===== src/rtl/cdr_pkg.sv =====
// Shared types and counter widths for the 2x-oversampled CDR phase tracker.
package cdr_pkg;

  typedef enum logic {
    ACQUIRE = 1'b0,
    LOCKED  = 1'b1
  } cdr_state_e;

  typedef enum logic {
    PHASE_POS = 1'b0,
    PHASE_NEG = 1'b1
  } cdr_phase_e;

  localparam int VOTE_W = 2;
  localparam int ACC_W  = 8;
  localparam int OPP_W  = 6;
  localparam int IDLE_W = 8;
  localparam int WCNT_W = 8;

  localparam int ACC_MAX  = (2 ** (ACC_W - 1)) - 1;
  localparam int ACC_MIN  = -(2 ** (ACC_W - 1));
  localparam int OPP_MAX  = (2 ** OPP_W) - 1;
  localparam int IDLE_MAX = (2 ** IDLE_W) - 1;

endpackage


===== src/rtl/cdr_edge_vote.sv =====
// Counts data transitions in one 4-sample word: c_a favours the NEG phase,
// c_b favours POS. The boundary term against the previous word needs a valid history.
module cdr_edge_vote
  import cdr_pkg::*;
(
  input  logic [3:0]        in_data,
  input  logic              prev_s3,
  input  logic              prev_valid,
  output logic [VOTE_W-1:0] c_a,
  output logic [VOTE_W-1:0] c_b
);

  always_comb begin
    c_a = {1'b0, in_data[0] ^ in_data[1]} + {1'b0, in_data[2] ^ in_data[3]};
    c_b = {1'b0, in_data[1] ^ in_data[2]} + {1'b0, prev_valid & (prev_s3 ^ in_data[0])};
  end

endmodule


===== src/rtl/cdr_phase_tracker.sv =====
// Bang-bang phase tracker for a 2x sampler: acquires a phase by majority vote,
// then tracks it with a hysteresis counter and drops lock after a long idle run.
module cdr_phase_tracker
  import cdr_pkg::*;
#(
  parameter int VOTE_TH    = 8,
  parameter int ACQ_WORDS  = 16,
  parameter int IDLE_WORDS = 64
) (
  input  logic       clk,
  input  logic       rst_n,
  input  logic       in_valid,
  input  logic [3:0] in_data,
  output logic       out_valid,
  output logic [1:0] out_data,
  output logic [1:0] out_nbits,
  output logic       locked,
  output logic       phase_sel,
  output logic       slip
);

  cdr_state_e               state_q, state_d;
  cdr_phase_e               phase_q, phase_d;
  logic signed [ACC_W-1:0]  acc_q, acc_d;
  logic [WCNT_W-1:0]        wcnt_q, wcnt_d;
  logic [OPP_W-1:0]         opp_q, opp_d;
  logic [IDLE_W-1:0]        idle_q, idle_d;
  logic                     prev_s3_q, prev_s3_d;
  logic                     prev_valid_q, prev_valid_d;
  logic                     drop_q, drop_d;
  logic                     out_valid_q, out_valid_d;
  logic [1:0]               out_data_q, out_data_d;
  logic [1:0]               out_nbits_q, out_nbits_d;
  logic                     slip_q, slip_d;

  logic [VOTE_W-1:0]        c_a, c_b;
  logic [VOTE_W-1:0]        other_v, own_v;
  int                       acc_i, opp_i, idle_i;

  cdr_edge_vote u_edge_vote (
    .in_data    (in_data),
    .prev_s3    (prev_s3_q),
    .prev_valid (prev_valid_q),
    .c_a        (c_a),
    .c_b        (c_b)
  );

  always_comb begin
    state_d      = state_q;
    phase_d      = phase_q;
    acc_d        = acc_q;
    wcnt_d       = wcnt_q;
    opp_d        = opp_q;
    idle_d       = idle_q;
    prev_s3_d    = prev_s3_q;
    prev_valid_d = prev_valid_q;
    drop_d       = drop_q;
    out_valid_d  = 1'b0;
    out_data_d   = out_data_q;
    out_nbits_d  = out_nbits_q;
    slip_d       = 1'b0;
    other_v      = '0;
    own_v        = '0;
    acc_i        = 0;
    opp_i        = 0;
    idle_i       = 0;

    if (in_valid) begin
      prev_s3_d    = in_data[3];
      prev_valid_d = 1'b1;

      case (state_q)
        ACQUIRE: begin
          acc_i = int'(acc_q) + int'(c_a) - int'(c_b);
          if (acc_i > ACC_MAX) acc_i = ACC_MAX;
          else if (acc_i < ACC_MIN) acc_i = ACC_MIN;

          if (int'(wcnt_q) >= ACQ_WORDS - 1) begin
            state_d = LOCKED;
            phase_d = (acc_i > 0) ? PHASE_NEG : PHASE_POS;
            acc_d   = '0;
            wcnt_d  = '0;
            opp_d   = '0;
            idle_d  = '0;
            drop_d  = 1'b0;
          end else begin
            acc_d  = ACC_W'(acc_i);
            wcnt_d = wcnt_q + WCNT_W'(1);
          end
        end

        LOCKED: begin
          other_v = (phase_q == PHASE_POS) ? c_a : c_b;
          own_v   = (phase_q == PHASE_POS) ? c_b : c_a;
          opp_i   = int'(opp_q) + int'(other_v) - int'(own_v);
          if (opp_i > OPP_MAX) opp_i = OPP_MAX;
          else if (opp_i < 0) opp_i = 0;

          idle_i = (c_a == '0 && c_b == '0) ? int'(idle_q) + 1 : 0;
          if (idle_i > IDLE_MAX) idle_i = IDLE_MAX;

          // Idle loss takes priority over a phase switch on the same word
          if (idle_i >= IDLE_WORDS) begin
            state_d      = ACQUIRE;
            acc_d        = '0;
            wcnt_d       = '0;
            opp_d        = '0;
            idle_d       = '0;
            drop_d       = 1'b0;
            prev_valid_d = 1'b0;
          end else begin
            out_valid_d = 1'b1;
            idle_d      = IDLE_W'(idle_i);
            drop_d      = 1'b0;
            if (phase_q == PHASE_NEG) begin
              out_data_d  = {in_data[3], in_data[1]};
              out_nbits_d = 2'd2;
            end else if (drop_q) begin
              out_data_d  = {1'b0, in_data[2]};
              out_nbits_d = 2'd1;
            end else begin
              out_data_d  = {in_data[2], in_data[0]};
              out_nbits_d = 2'd2;
            end

            // Moving NEG->POS skips ahead half a bit, so s0 of the next word repeats a bit already sent
            if (opp_i >= VOTE_TH) begin
              phase_d = (phase_q == PHASE_POS) ? PHASE_NEG : PHASE_POS;
              opp_d   = '0;
              slip_d  = 1'b1;
              drop_d  = (phase_q == PHASE_NEG);
            end else begin
              opp_d = OPP_W'(opp_i);
            end
          end
        end

        default: ;
      endcase
    end
  end

  always_ff @(posedge clk or negedge rst_n) begin
    if (!rst_n) begin
      state_q      <= ACQUIRE;
      phase_q      <= PHASE_POS;
      acc_q        <= '0;
      wcnt_q       <= '0;
      opp_q        <= '0;
      idle_q       <= '0;
      prev_s3_q    <= 1'b0;
      prev_valid_q <= 1'b0;
      drop_q       <= 1'b0;
      out_valid_q  <= 1'b0;
      out_data_q   <= '0;
      out_nbits_q  <= '0;
      slip_q       <= 1'b0;
    end else begin
      state_q      <= state_d;
      phase_q      <= phase_d;
      acc_q        <= acc_d;
      wcnt_q       <= wcnt_d;
      opp_q        <= opp_d;
      idle_q       <= idle_d;
      prev_s3_q    <= prev_s3_d;
      prev_valid_q <= prev_valid_d;
      drop_q       <= drop_d;
      out_valid_q  <= out_valid_d;
      out_data_q   <= out_data_d;
      out_nbits_q  <= out_nbits_d;
      slip_q       <= slip_d;
    end
  end

  assign out_valid = out_valid_q;
  assign out_data  = out_data_q;
  assign out_nbits = out_nbits_q;
  assign locked    = (state_q == LOCKED);
  assign phase_sel = phase_q;
  assign slip      = slip_q;

endmodule


===== config.mk =====
export PLATFORM = ihp-sg13g2
export DESIGN_NAME = cdr_phase_tracker
export DESIGN_NICKNAME = d
export VERILOG_FILES = /design/src/rtl/cdr_pkg.sv /design/src/rtl/cdr_edge_vote.sv /design/src/rtl/cdr_phase_tracker.sv
export SDC_FILE = /design/constraint.sdc
export NUM_CORES = 1
export LEC_CHECK = 0
export BUFFER_PORTS_ARGS = -buffer_cell sg13g2_buf_2
export CAP_MARGIN = 20
export CORE_UTILIZATION = 30
export CTS_BUF_LIST = sg13g2_buf_8
export DETAILED_ROUTE_END_ITERATION = 6
export GPL_TIMING_DRIVEN = 0
export MAX_ROUTING_LAYER = Metal4
export PLACE_DENSITY = 0.43
export SLEW_MARGIN = 20
export SYNTH_ARGS = -nofsm -noshare
export SYNTH_HDL_FRONTEND = slang
export SYNTH_SLANG_ARGS = --single-unit

===== constraint.sdc =====
create_clock -name clk -period 2.38 [get_ports clk]
set_input_delay 0.119 -clock clk [delete_from_list [all_inputs] [get_ports clk]]
set_output_delay 0.119 -clock clk [all_outputs]
set_load 0.02 [all_outputs]

# Yosys cells after proc, flatten, opt, wreduce, memory -nomap -nowiden

Cells that the tools add are included.

Mux-type cells: 50
Add/subtract/negate cells: 8
Reduce and logical (&&, ||, !) cells: 7
Bitwise logic cells: 7
Equal/unequal tests: 4
$lt $le $gt $ge: 9

Operator list:

| kind                | number |
|---|---|
| $mux 32             | 10 |
| $pmux 8 s2          | 3 |
| $mux 8              | 5 |
| $ge 32x5->1 const B | 1 |
| $ge 32x8->1 const B | 1 |
| $gt 32x1->1 const B | 1 |
| $mux 6              | 3 |
| $mux 9              | 2 |
| $mux 1              | 17 |
| $mux 2              | 6 |
| $pmux 6 s2          | 1 |
| $gt 10x8->1 const B | 1 |
| $lt 10x8->1 const B | 1 |
| $sub 9x3->10        | 1 |
| $add 8x1->9 const B | 1 |
| $add 8x3->9         | 1 |
| $gt 9x8->1 const B  | 1 |
| $add 8x1->8 const B | 1 |
| $ge 8x4->1 const B  | 1 |
| $gt 8x7->1 const B  | 1 |
| $lt 8x1->1 const B  | 1 |
| $sub 7x2->8         | 1 |
| $add 6x2->7         | 1 |
| $pmux 1 s2          | 3 |
| 11 further kinds    | 20 |

Logic and storage cells: 98
Bits of input ports: 7
Register bits after elaboration: 41
Output and inout port bits: 8

# Depth between registers and ports, before layout

Gate-level depths: netlist of run 1.

Depth after elaboration: 16
Depth in mapped cells: 12
Depth with buffers taken out: 10

# Cells and area by module

A second synthesis of run 1 with hierarchy kept.

Cell total of the unflattened synthesis: 287
Area, all modules: 3956.9 um^2

Modules (own cells, without submodules):

| module            | area each (um^2) | times used | cells each |
|---|---|---|---|
| cdr_phase_tracker | 3848.0           | 1          | 278 |
| cdr_edge_vote     | 108.9            | 1          | 9 |

# Worst setup path before layout of run 1

No wires, ideal clock.

Path type: flip-flop to flip-flop
Start: register prev_valid_q
End: register phase_q (netlist: phase_sel)
Clock period less this slack: 1610 ps
Setup time: 129 ps
Arrival: 1481 ps
Path buffers: 1
Required time: 2251 ps
Path slack: 770 ps
Stages on the path, launching flop included: 12
Path through: dfrbpq_1 buf_2 nand2b_1 o21ai_1 a21o_1 a22oi_1 nor3_1 and3_1 a221oi_1 a21o_1 a221oi_1 a22oi_1

Cells in the longest elaborated chain, start to end: 13
Elaborated cells on any way between the ends: 35
Classes of those cells: add/sub (4); order compare (8); eq/ne (2); mux (17); bitwise (1); reduce/logical (3)

RTL lines:

| element                    | RTL line                 | source |
|---|---|---|
| start: declaration         | cdr_phase_tracker.sv:29  | `logic prev_valid_q, prev_valid_d;` |
| start signal: assignment   | cdr_phase_tracker.sv:166 | `prev_valid_q <= prev_valid_d;` |
| $and 1x1->1 *              | cdr_edge_vote.sv:15      | `c_b = {1'b0, in_data[1] ^ in_data[2]} + {1'b0, prev_valid & (prev_s3 ^ in_data[0])};` |
| $add 1x1->2 *              | cdr_edge_vote.sv:15      |  |
| $mux 2                     | cdr_phase_tracker.sv:93  | `other_v = (phase_q == PHASE_POS) ? c_a : c_b;` |
| $add 6x2->7                | cdr_phase_tracker.sv:95  | `opp_i = int'(opp_q) + int'(other_v) - int'(own_v);` |
| $sub 7x2->8                | cdr_phase_tracker.sv:95  |  |
| $lt 8x1->1                 | cdr_phase_tracker.sv:97  | `else if (opp_i < 0) opp_i = 0;` |
| $mux 32                    | cdr_phase_tracker.sv:97  |  |
| $mux 32                    | cdr_phase_tracker.sv:96  | `if (opp_i > OPP_MAX) opp_i = OPP_MAX;` |
| $mux 32                    | cdr_phase_tracker.sv:72  | `case (state_q)` |
| $mux 32                    | cdr_phase_tracker.sv:68  | `if (in_valid) begin` |
| $ge 32x5->1                | cdr_phase_tracker.sv:127 | `if (opp_i >= VOTE_TH) begin` |
| $ne 2x1->1 (no line)       | n/a                      |  |
| $reduce_and 4->1 (no line) | n/a                      |  |
| end signal: assignment     | cdr_phase_tracker.sv:160 | `phase_q <= phase_d;` |
| end: declaration           | cdr_phase_tracker.sv:23  | `cdr_phase_e phase_q, phase_d;` |

Mark *: on every way between the ends. The rest lies on a longest branch, timed or not. The select of a mux whose other input is x is not followed.
A chain may end at the register's enable or synchronous reset.

# Worst setup path in the final report of run 1

Ends and elaborated chain as after synthesis.

==> impl_metrics.csv, run 1 <==
group,metric,value,unit
setup_path,regToRegStartpoint,"prev_valid_q",
drt,vias,2389,
setup_path,crit_cells,12,
clocking,cts-buffers-inserted,9,
floorplanning,die_w,157,um
logic_synthesis,syn_area,0.00450,sq mm
place,pre_cts_ws,257,ps
layout,antenna_cells,0,
place,placedInstanceArea,0.00474,sq mm
timing,skew,2.57,ps
drt,first_pass_iters,4,
timing,max_clock_freq,460,MHz
power_and_ir_drop,powerDensity,483,mW/mm^2
clocking,clk_path_buf_depth,2,
layout,fin_nets,381,
global_routing,overflow,0,
logic_synthesis,syn-instance-count,333,
drt,routed_via_density,6.42,
timing,hold_viol_final,0,
global_routing,grt_pass1_vias,2570,
place,port-buffer-count,11,
setup_path,worst-path-buf-inv,2,
flow_run,cap_violations,0,
floorplanning,rows,32,
timing,setup_violations,0,
logic_synthesis,synth_top_area_share,34.9,%
logic_synthesis,yosys-top-cells-area,"dfrbpq_1 35%, a21oi_1 6.7%, o21ai_1 6.7%, nand2_1 6.0%, a21o_1 4.0%",
clocking,insertion_delay,170,ps
setup_path,rrSetupSlack,210,ps
setup_path,cp_slowest_cell,"dfrbpq_1",
setup_path,crit_fanout,8,
clocking,htreeDepth,3,
drt,routedWlPerCell,26.4,um
drt,wirelength,9810,um
setup_path,reg2reg_depth,12,
clocking,cts.clk_slew.worst_paths,30,ps
timing,slew_headroom,86.7,%
timing,drv_fanout,0,
floorplanning,tapcell.inserted,0,
place,dp.cells,363,
clocking,cts.sinks,32,
setup_path,critical_path_required,2420,ps
global_routing,antenna_found_initial,0,
place,gp_congestion,0.556,
global_routing,grt_max_degree,9,
run_status,outcome,"finished, final reports clean",
place,dp_hpwl,7670,um
timing,finalSetupTns,0,ps
clocking,cts_tree,"built",
setup_path,reg2reg_to,"phase_sel",
setup_path,crit_path_max_incr_delay,240,ps
clocking,cts_setup_buffers,0,
global_routing,grt_util_all_layers,8.02,%
logic_synthesis,synthesis.nets,340,
clocking,ctsRootBufferMaster,"buf_8",
logic_synthesis,yosys_warnings,1,
worst_hold_path,hold_path.class,"in2reg",
clocking,holdBufCountCts,0,
setup_path,critPathKind,"reg2reg",
setup_path,end_kind,"flip-flop",
timing,period_minus_slack,2170,ps
floorplanning,dieArea,0.0248,sq mm
floorplanning,core-area,0.0147,sq mm
power_and_ir_drop,power_leakage,623,nW
logic_synthesis,synth_cell_types,31,
timing,postLayoutSetupSlackWorst,205,ps
layout,fin_cells,372,
setup_path,startpoint_type,"flip-flop",
timing,holdWs,216,ps
floorplanning,die_h,157,um
logic_synthesis,yosys.area.top_type,"dfrbpq_1",
power_and_ir_drop,peakVddDrop,4360,uV
timing,rsz0062_at_grt,"false",
setup_path,arrival,2220,ps
global_routing,grt_first_pass_wirelength,16100,um
floorplanning,start_util,30.5,%
logic_synthesis,synth-seq-cells,32,
layout,area_delta_synth_final,10.0,%
setup_path,cpLargestDelayFamily,"compound AO/OA/AOI/OAI gates",
logic_synthesis,synth_seq_area_share,34.9,%
layout,final_cell_area,0.00495,sq mm
drt,postRouteAntennaNets,0,
worst_hold_path,hold-path-endpoint,"prev_valid_q",
logic_synthesis,syn_avg_cell_area,13.5,sq um
timing,worstMarginPinSlew,333,ps
worst_hold_path,hold_depth,2,
clocking,cts.repair.resized,0,
drt,drtIter0Drc,141,
worst_hold_path,worstHoldStart,"in_valid",
drt,drcViolationCount,0,
floorplanning,io_pins,15,
timing,slew_viol_final,0,
setup_path,crit_chain,"buf_2, buf_1, nand2b_1, o21ai_1, a21o_1, a22oi_1, nor3_1, and3_1, a221oi_1, a21o_1, a221oi_1, a22oi_1",
layout,drive_above_1_share,8.33,%
timing,fin_crit_sh,91.4,%
## through the flow
| step | total power [W] | utilization, % |
|---|---|---|
| detailed placement | 0.00196 | 32.1 |
| CTS | 0.00240 | 33.6 |
| floorplan | 0.00171 | - |
| finish | 0.00239 | 33.6 |
| global route | 0.00255 | 33.6 |
| global placement | 0.00193 | 31.2 |
## placed cells by master, fill, tap and decap left out, types with 2 or more instances in the layout
cell type	netlist	layout
nand2_1	37	37
a21oi_1	33	33
o21ai_1	33	33
dfrbpq_1	32	32
buf_1	7	26
nor2_1	23	23
buf_2	6	17
inv_1	16	16
a21o_1	14	14
and2_1	13	13
nand3_1	13	13
xnor2_1	12	12
nor3_1	12	12
buf_8	1	10
nor2b_1	10	10
nand2b_1	9	9
xor2_1	8	8
a22oi_1	8	8
mux2_1	8	8
nand3b_1	7	7
or2_1	7	7
and3_1	6	6
nand4_1	4	4
and4_1	3	3
or3_1	3	3
nor4_1	2	2
a221oi_1	2	2
## worst max-delay path by stage
stage / start / endpoint / slack, ps
final: prev_valid_q / phase_sel / 210
after global routing: prev_valid_q / phase_sel / 30
after CTS: prev_valid_q / phase_sel / 260
after detailed placement: in_data[1] / phase_sel / 260
after global placement: prev_s3_q / phase_sel / 400
after floorplan: prev_valid_q / phase_sel / 770
## final cells by class
cell class | instances | area [sq um]
inverter | 17 | 94.3
sequential | 32 | 1570
timing repair buffer | 30 | 238
multi-input combinational | 270 | 2710
fill | 1035 | 9800
clock buffer | 9 | 212
buffer | 14 | 129
## state kept, by name (all words and copies together) (netlist names)
name	count
out_data	2
acc_q	8
prev_valid_q	1
phase_sel	1
prev_s3_q	1
wcnt_q	4
opp_q	3
locked	1
out_nbits	2
idle_q	6
drop_q	1
out_valid	1
slip	1
## synth_stat cells (all sizes together)
cell,instances
nand2b,9
and4,3
o21ai,33
nand2,37
a22oi,8
and2,13
nand3,13
or3,4
mux2,8
nor3,12
nor4,3
nand3b,7
buf,14
a221oi,2
xor2,8
or2,7
xnor2,12
nor2b,10
nor2,23
dfrbpq,32
a21o,14
a21oi,34
inv,17
and3,6
nand4,4
## cells by family (layout without fill, tap and decap cells)
family / count (synthesis) / count (layout) / share of synthesized area (%)
AND/OR/NAND/NOR: 151 / 151 / 30.3
flip-flops: 32 / 32 / 34.9
AO/OA/AOI/OAI: 91 / 91 / 20.2
XOR/XNOR: 20 / 20 / 6.45
multiplexers: 8 / 8 / 3.23
buffers and inverters: 31 / 70 / 4.96
## power breakdown
| group | internal, W | total [W] | switching, W |
|---|---|---|---|
| registers | 0.000960 | 0.00108 | 0.000115 |
| clock network | 0.000277 | 0.000434 | 0.000157 |
| logic | 0.000368 | 0.000880 | 0.000511 |
## routing by layer
layer | routed length [um] | global-route usage (%) | up-vias
Metal5 | 0 | - | -
Metal4 | 68 | 0 | 0
Metal3 | 4370 | 9.30 | 16
Metal2 | 5370 | 14.4 | 1107
Metal1 | - | - | 1266
(Power assumes the default switching activity.)
==> inputs of run 2 (changes only) <==
--- a/config.mk
+++ b/config.mk
@@ -7,12 +7,12 @@
 export LEC_CHECK = 0
 export BUFFER_PORTS_ARGS = -buffer_cell sg13g2_buf_2
 export CAP_MARGIN = 20
-export CORE_UTILIZATION = 30
+export CORE_UTILIZATION = 40
 export CTS_BUF_LIST = sg13g2_buf_8
 export DETAILED_ROUTE_END_ITERATION = 6
 export GPL_TIMING_DRIVEN = 0
 export MAX_ROUTING_LAYER = Metal4
-export PLACE_DENSITY = 0.43
+export PLACE_DENSITY = 0.55
 export SLEW_MARGIN = 20
 export SYNTH_ARGS = -nofsm -noshare
 export SYNTH_HDL_FRONTEND = slang
==> impl_metrics.csv, run 2 (synthesis results as in run 1) <==
group,metric,value,unit
clocking,cts_setup_buffers,0,
setup_path,critical_path_required,2420,ps
setup_path,crit_fanout,8,
layout,top_register,"acc_q",
global_routing,grt_first_pass_wirelength,14500,um
global_routing,use_metal2,16.2,%
clocking,cts_tree,"built",
timing,worstMarginPinSlew,346,ps
clocking,cts.sinks,32,
timing,holdWs,239,ps
timing,slew_headroom,86.2,%
worst_hold_path,worstHoldStart,"in_valid",
clocking,insertion_delay,170,ps
place,dp_hpwl,6840,um
run_status,outcome,"finished, final reports clean",
layout,top_regs,"acc_q: 8 flops, idle_q: 6 flops, wcnt_q: 4 flops",
floorplanning,core-area,0.0108,sq mm
drt,postRouteAntennaNets,0,
place,pre_cts_ws,294,ps
timing,rsz0062_at_grt,"false",
clocking,htreeDepth,3,
timing,period_minus_slack,2110,ps
global_routing,grt_use_metal3,10.1,%
clocking,cts.repair.resized,0,
timing,drv_fanout,0,
drt,drtIter0Drc,104,
layout,largest_register_ff_count,8,
drt,drcViolationCount,0,
global_routing,grt_pass1_vias,2418,
floorplanning,dieArea,0.0199,sq mm
flow_run,cap_violations,0,
timing,fin_crit_sh,88.6,%
global_routing,antenna_found_initial,0,
floorplanning,tapcell.inserted,0,
setup_path,end_kind,"flip-flop",
power_and_ir_drop,power_leakage,379,nW
layout,area_delta_synth_final,10.0,%
layout,fin_nets,381,
floorplanning,start_util,41.7,%
floorplanning,io_pins,15,
place,gp_congestion,0.545,
drt,vias,2410,
timing,setup_violations,0,
clocking,holdBufCountCts,0,
layout,antenna_cells,0,
timing,max_clock_freq,474,MHz
clocking,clk_path_buf_depth,2,
clocking,ctsRootBufferMaster,"buf_8",
drt,first_pass_iters,4,
timing,postLayoutSetupSlackWorst,271,ps
layout,layout_common_cells,"37 x nand2_1, 33 x a21oi_1, 33 x o21ai_1, 32 x dfrbpq_1, 26 x buf_1",
drt,routed_via_density,6.48,
setup_path,startpoint_type,"flip-flop",
clocking,cts-buffers-inserted,9,
power_and_ir_drop,peakVddDrop,9880,uV
place,port-buffer-count,11,
setup_path,arrival,2150,ps
global_routing,overflow,0,
setup_path,critPathKind,"reg2reg",
timing,hold_viol_final,0,
global_routing,busiest_layer,"Metal2",
worst_hold_path,hold_path.class,"in2reg",
layout,fill_cells,699,
floorplanning,rows,27,
floorplanning,die_h,141,um
drt,wirelength,8690,um
drt,routedWlPerCell,23.4,um
global_routing,grt_max_degree,9,
setup_path,critPathLaunch,"prev_valid_q",
global_routing,grt_use_metal4,0,%
timing,finalSetupTns,0,ps
layout,final_common_cell,"nand2_1",
power_and_ir_drop,powerDensity,476,mW/mm^2
setup_path,regToRegStartpoint,"prev_valid_q",
global_routing,grt_util_all_layers,8.87,%
timing,skew,2.27,ps
clocking,cts.clk_slew.worst_paths,30,ps
layout,drive_above_1_share,8.33,%
timing,slew_viol_final,0,
floorplanning,die_w,141,um
-- run 2: per-layer routing --
metal | share of wire (%) | routed length (um)
Metal2 | 54 | 4660
Metal3 | 46 | 3960
Metal4 | 0.74 | 64
Metal5 | 0 | 0
-- run 2: final timing paths --
check,to,slack (ps),cells past startpoint
hold / removal,wcnt_q[3],240,4
min in group asynchronous,wcnt_q[0],420,3
setup / recovery,phase_sel,270,12
setup reg to reg,phase_sel,270,12
max in group asynchronous,out_nbits[0],1690,4
hold reg to reg,out_data[0],280,2
-- run 2: area by class of cell --
| cell class | instances | area [sq um] | area share [%] |
|---|---|---|---|
| sequential | 32 | 1570 | 31.7 |
| inverter | 17 | 94.3 | 1.91 |
| buffer | 14 | 129 | 2.60 |
| multi-input combinational | 270 | 2710 | 54.7 |
| timing repair buffer | 30 | 238 | 4.80 |
| clock buffer | 9 | 212 | 4.29 |
-- run 2: where the power goes --
group	total [W]	internal, W	switching [W]
combinational	0.000860	0.000368	0.000491
sequential	0.00107	0.000960	0.000112
clock	0.000421	0.000276	0.000144
-- run 2: critical path, cell delays in order (launching register included) --
cell and delay, ps:
dfrbpq_1 250, buf_2 120, buf_1 160, nand2b_1 170, o21ai_1 160, a21o_1 150, a22oi_1 160, nor3_1 150
and3_1 160, a221oi_1 60, a21o_1 160, a221oi_1 180, a22oi_1 100
-- run 2: per-stage QoR --
| step | utilization [%] | instance area [sq um] | power [W] | cells |
|---|---|---|---|---|
| floorplan | - | 4500 | 0.00171 | 333 |
| global placement | 42.7 | 4600 | 0.00191 | 344 |
| detailed placement | 43.9 | 4740 | 0.00193 | 363 |
| CTS | 45.9 | 4950 | 0.00236 | 372 |
| global route | 45.9 | 4950 | 0.00252 | 372 |
| finish | 45.9 | 4950 | 0.00235 | 372 |
==> inputs of run 3 (changes only) <==
--- a/config.mk
+++ b/config.mk
@@ -12,8 +12,9 @@
 export DETAILED_ROUTE_END_ITERATION = 6
 export GPL_TIMING_DRIVEN = 0
 export MAX_ROUTING_LAYER = Metal4
-export PLACE_DENSITY = 0.55
+export PLACE_DENSITY = 0.56
 export SLEW_MARGIN = 20
 export SYNTH_ARGS = -nofsm -noshare
 export SYNTH_HDL_FRONTEND = slang
+export SYNTH_HIERARCHICAL = 1
 export SYNTH_SLANG_ARGS = --single-unit
==> constraint.sdc (replaced) <==
create_clock -name clk -period 2.38 [get_ports clk]
set_input_delay 0.357 -clock clk [delete_from_list [all_inputs] [get_ports clk]]
set_output_delay 0.357 -clock clk [all_outputs]
set_load 0.02 [all_outputs]
==> impl_metrics.csv, run 3 <==
group,metric,value,unit
run_status,outcome,"finished, final reports clean",
timing,skew,3.74,ps
clocking,ctsRootBufferMaster,"buf_8",
setup_path,crit_fanout,8,
timing,rsz0062_at_grt,"false",
clocking,holdBufCountCts,0,
logic_synthesis,synth_common_cells,"40 x o21ai_1, 33 x nor2_1, 32 x dfrbpq_1, 32 x nand2_1",
drt,first_pass_iters,4,
power_and_ir_drop,power_leakage,322,nW
floorplanning,dieArea,0.0181,sq mm
worst_hold_path,hold_path.class,"reg2reg",
layout,area_delta_synth_final,14.9,%
global_routing,overflow,0,
layout,top_register,"acc_q",
global_routing,grt_pass1_vias,2131,
timing,hold_viol_final,0,
drt,wirelength,7610,um
timing,slew_headroom,88.5,%
logic_synthesis,synth_top_flop_cell,"dfrbpq_1",
drt,routed_via_density,6.27,
layout,drive_above_1_share,8.85,%
logic_synthesis,synth-seq-cells,32,
logic_synthesis,synth_cell_types,26,
logic_synthesis,syn_avg_cell_area,13.8,sq um
drt,drcViolationCount,0,
logic_synthesis,yosys_warnings,4,
logic_synthesis,yosys-top-cells-area,"dfrbpq_1 40%, o21ai_1 9.2%, nor2_1 6.1%, nand2_1 5.9%, a21oi_1 4.6%",
layout,largest_register_ff_count,8,
logic_synthesis,synthesis.nets,294,
power_and_ir_drop,peakVddDrop,3190,uV
global_routing,grt_max_degree,9,
floorplanning,rows,25,
place,port-buffer-count,13,
clocking,htreeDepth,3,
place,dp_hpwl,5710,um
setup_path,end_kind,"flip-flop",
floorplanning,die_w,134,um
setup_path,critPathKind,"in2reg",
clocking,cts_tree,"built",
logic_synthesis,yosysMostFrequentCell,"o21ai_1",
clocking,insertion_delay,170,ps
global_routing,grt_util_all_layers,8.27,%
global_routing,antenna_found_initial,0,
drt,postRouteAntennaNets,0,
drt,vias,2125,
power_and_ir_drop,p_total,0.00236,W
clocking,cts-buffers-inserted,9,
timing,setup_violations,0,
timing,period_minus_slack,2170,ps
layout,layout_common_cells,"40 x o21ai_1, 36 x buf_1, 32 x nor2_1, 32 x nand2_1, 32 x dfrbpq_1",
place,dp.cells,317,
setup_path,startpoint_type,"input pin",
place,gp_congestion,0.539,
setup_path,critical_path_required,2410,ps
floorplanning,io_pins,15,
timing,drv_fanout,0,
layout,fin_cells,339,
floorplanning,start_util,42.3,%
floorplanning,core-area,0.00934,sq mm
layout,fill_cells,555,
timing,slew_viol_final,0,
power_and_ir_drop,powerDensity,519,mW/mm^2
layout,final_common_cell,"o21ai_1",
logic_synthesis,syn-instance-count,287,
logic_synthesis,syn_area,0.00396,sq mm
timing,max_clock_freq,461,MHz
layout,antenna_cells,0,
worst_hold_path,hold_depth,2,
setup_path,reg2reg_depth,13,
logic_synthesis,synth_top_area_share,39.6,%
layout,top_regs,"acc_q: 8 flops, idle_q: 6 flops, wcnt_q: 4 flops",
layout,fin_nets,348,
logic_synthesis,synth_seq_area_share,39.6,%
setup_path,arrival,2200,ps
timing,holdWs,279,ps
timing,fin_crit_sh,91.2,%
timing,worstMarginPinSlew,287,ps
clocking,cts.clk_slew.worst_paths,30,ps
floorplanning,die_h,134,um
floorplanning,tapcell.inserted,0,
clocking,clk_path_buf_depth,2,
clocking,cts.sinks,32,
flow_run,cap_violations,0,
drt,drtIter0Drc,112,
global_routing,grt_first_pass_wirelength,12200,um
drt,routedWlPerCell,22.5,um
logic_synthesis,yosys.area.top_type,"dfrbpq_1",
run 3: cell count changes in the layout (fill, tap and decap cells not counted), sizes merged, moves of 5 or more:
| cell | change |
|---|---|
| nand2 | -5 |
| nand3 | -5 |
| buf | +9 |
| o21ai | +7 |
| a21o | -7 |
| and2 | -9 |
| a21oi | -14 |
| nor2 | +10 |
run 3: cell type report:
type                    count  area (sq um)  share of cell area [%]
inverters                  20           109                    2.39
clock buffers               9           212                    4.67
repair buffers             43           348                    7.66
multi-input cells         225          2240                    49.2
flip-flops and latches     32          1570                    34.5
plain buffers              10          72.6                    1.60
run 3: path summary, 6_finish.rpt:
path | start | endpoint | slack, ps
min in group asynchronous | rst_n | acc_q[2] | 530
hold reg to reg | out_data[0] | out_data[0] | 280
max in group asynchronous | rst_n | idle_q[5] | 1220
setup / recovery | in_data[0] | acc_q[0] | 210
setup reg to reg | prev_s3_q | opp_q[1] | 300
hold / removal | out_data[0] | out_data[0] | 280
run 3: logic make-up (layout without fill, tap and decap cells):
logic type	after synthesis	after routing	share of synthesized area (%)
AND/OR/NAND/NOR	124	124	27.1
AO/OA/AOI/OAI	80	80	20.0
flip-flops	32	32	39.6
buffers and inverters	30	82	4.59
XOR/XNOR	16	16	5.87
multiplexers	5	5	2.80
run 3: critical path, stage by stage:
cell      delay, ps
buf_2            80
xnor2_1         120
xor2_1          280
nand2b_1        100
buf_1            80
buf_1           140
a21o_1          150
nand4_1          50
buf_4           120
and4_1          210
nand2_1         110
nor3_2          220
nor2_1           90
o21ai_1         100
run 3: metal layers:
| metal | vias to the layer above | global-route usage (%) | wire, um |
|---|---|---|---|
| Metal1 | 1137 | - | - |
| Metal2 | 935 | 14.3 | 3860 |
| Metal3 | 53 | 9.96 | 3480 |
| Metal4 | 0 | 0 | 281 |
| Metal5 | - | - | 0 |
run 3: where the power goes:
part	total [W]	switching, W	internal (W)
registers	0.00103	0.0000956	0.000937
logic	0.000900	0.000516	0.000385
clock network	0.000428	0.000151	0.000277
total	0.00236	0.000762	0.00160
run 3: metrics by stage:
step                      setup WS, ps  TNS, ps  util [%]  cell area [sq um]
after floorplan                    313        0         -               3960
after global placement            -219    -1450      43.6               4080
after detailed placement          -170     -983      44.9               4200
after CTS                         3.68        0      47.2               4410
after global routing              2.46        0      48.7               4550
final                              210        0      48.7               4550
run 3: repair_timing:
action / CTS / global route
setup buffers: 0 / 13
resized for setup: 0 / 4
setup endpoints to repair: 0 / 11
endpoints found under the hold margin: 0 / 0
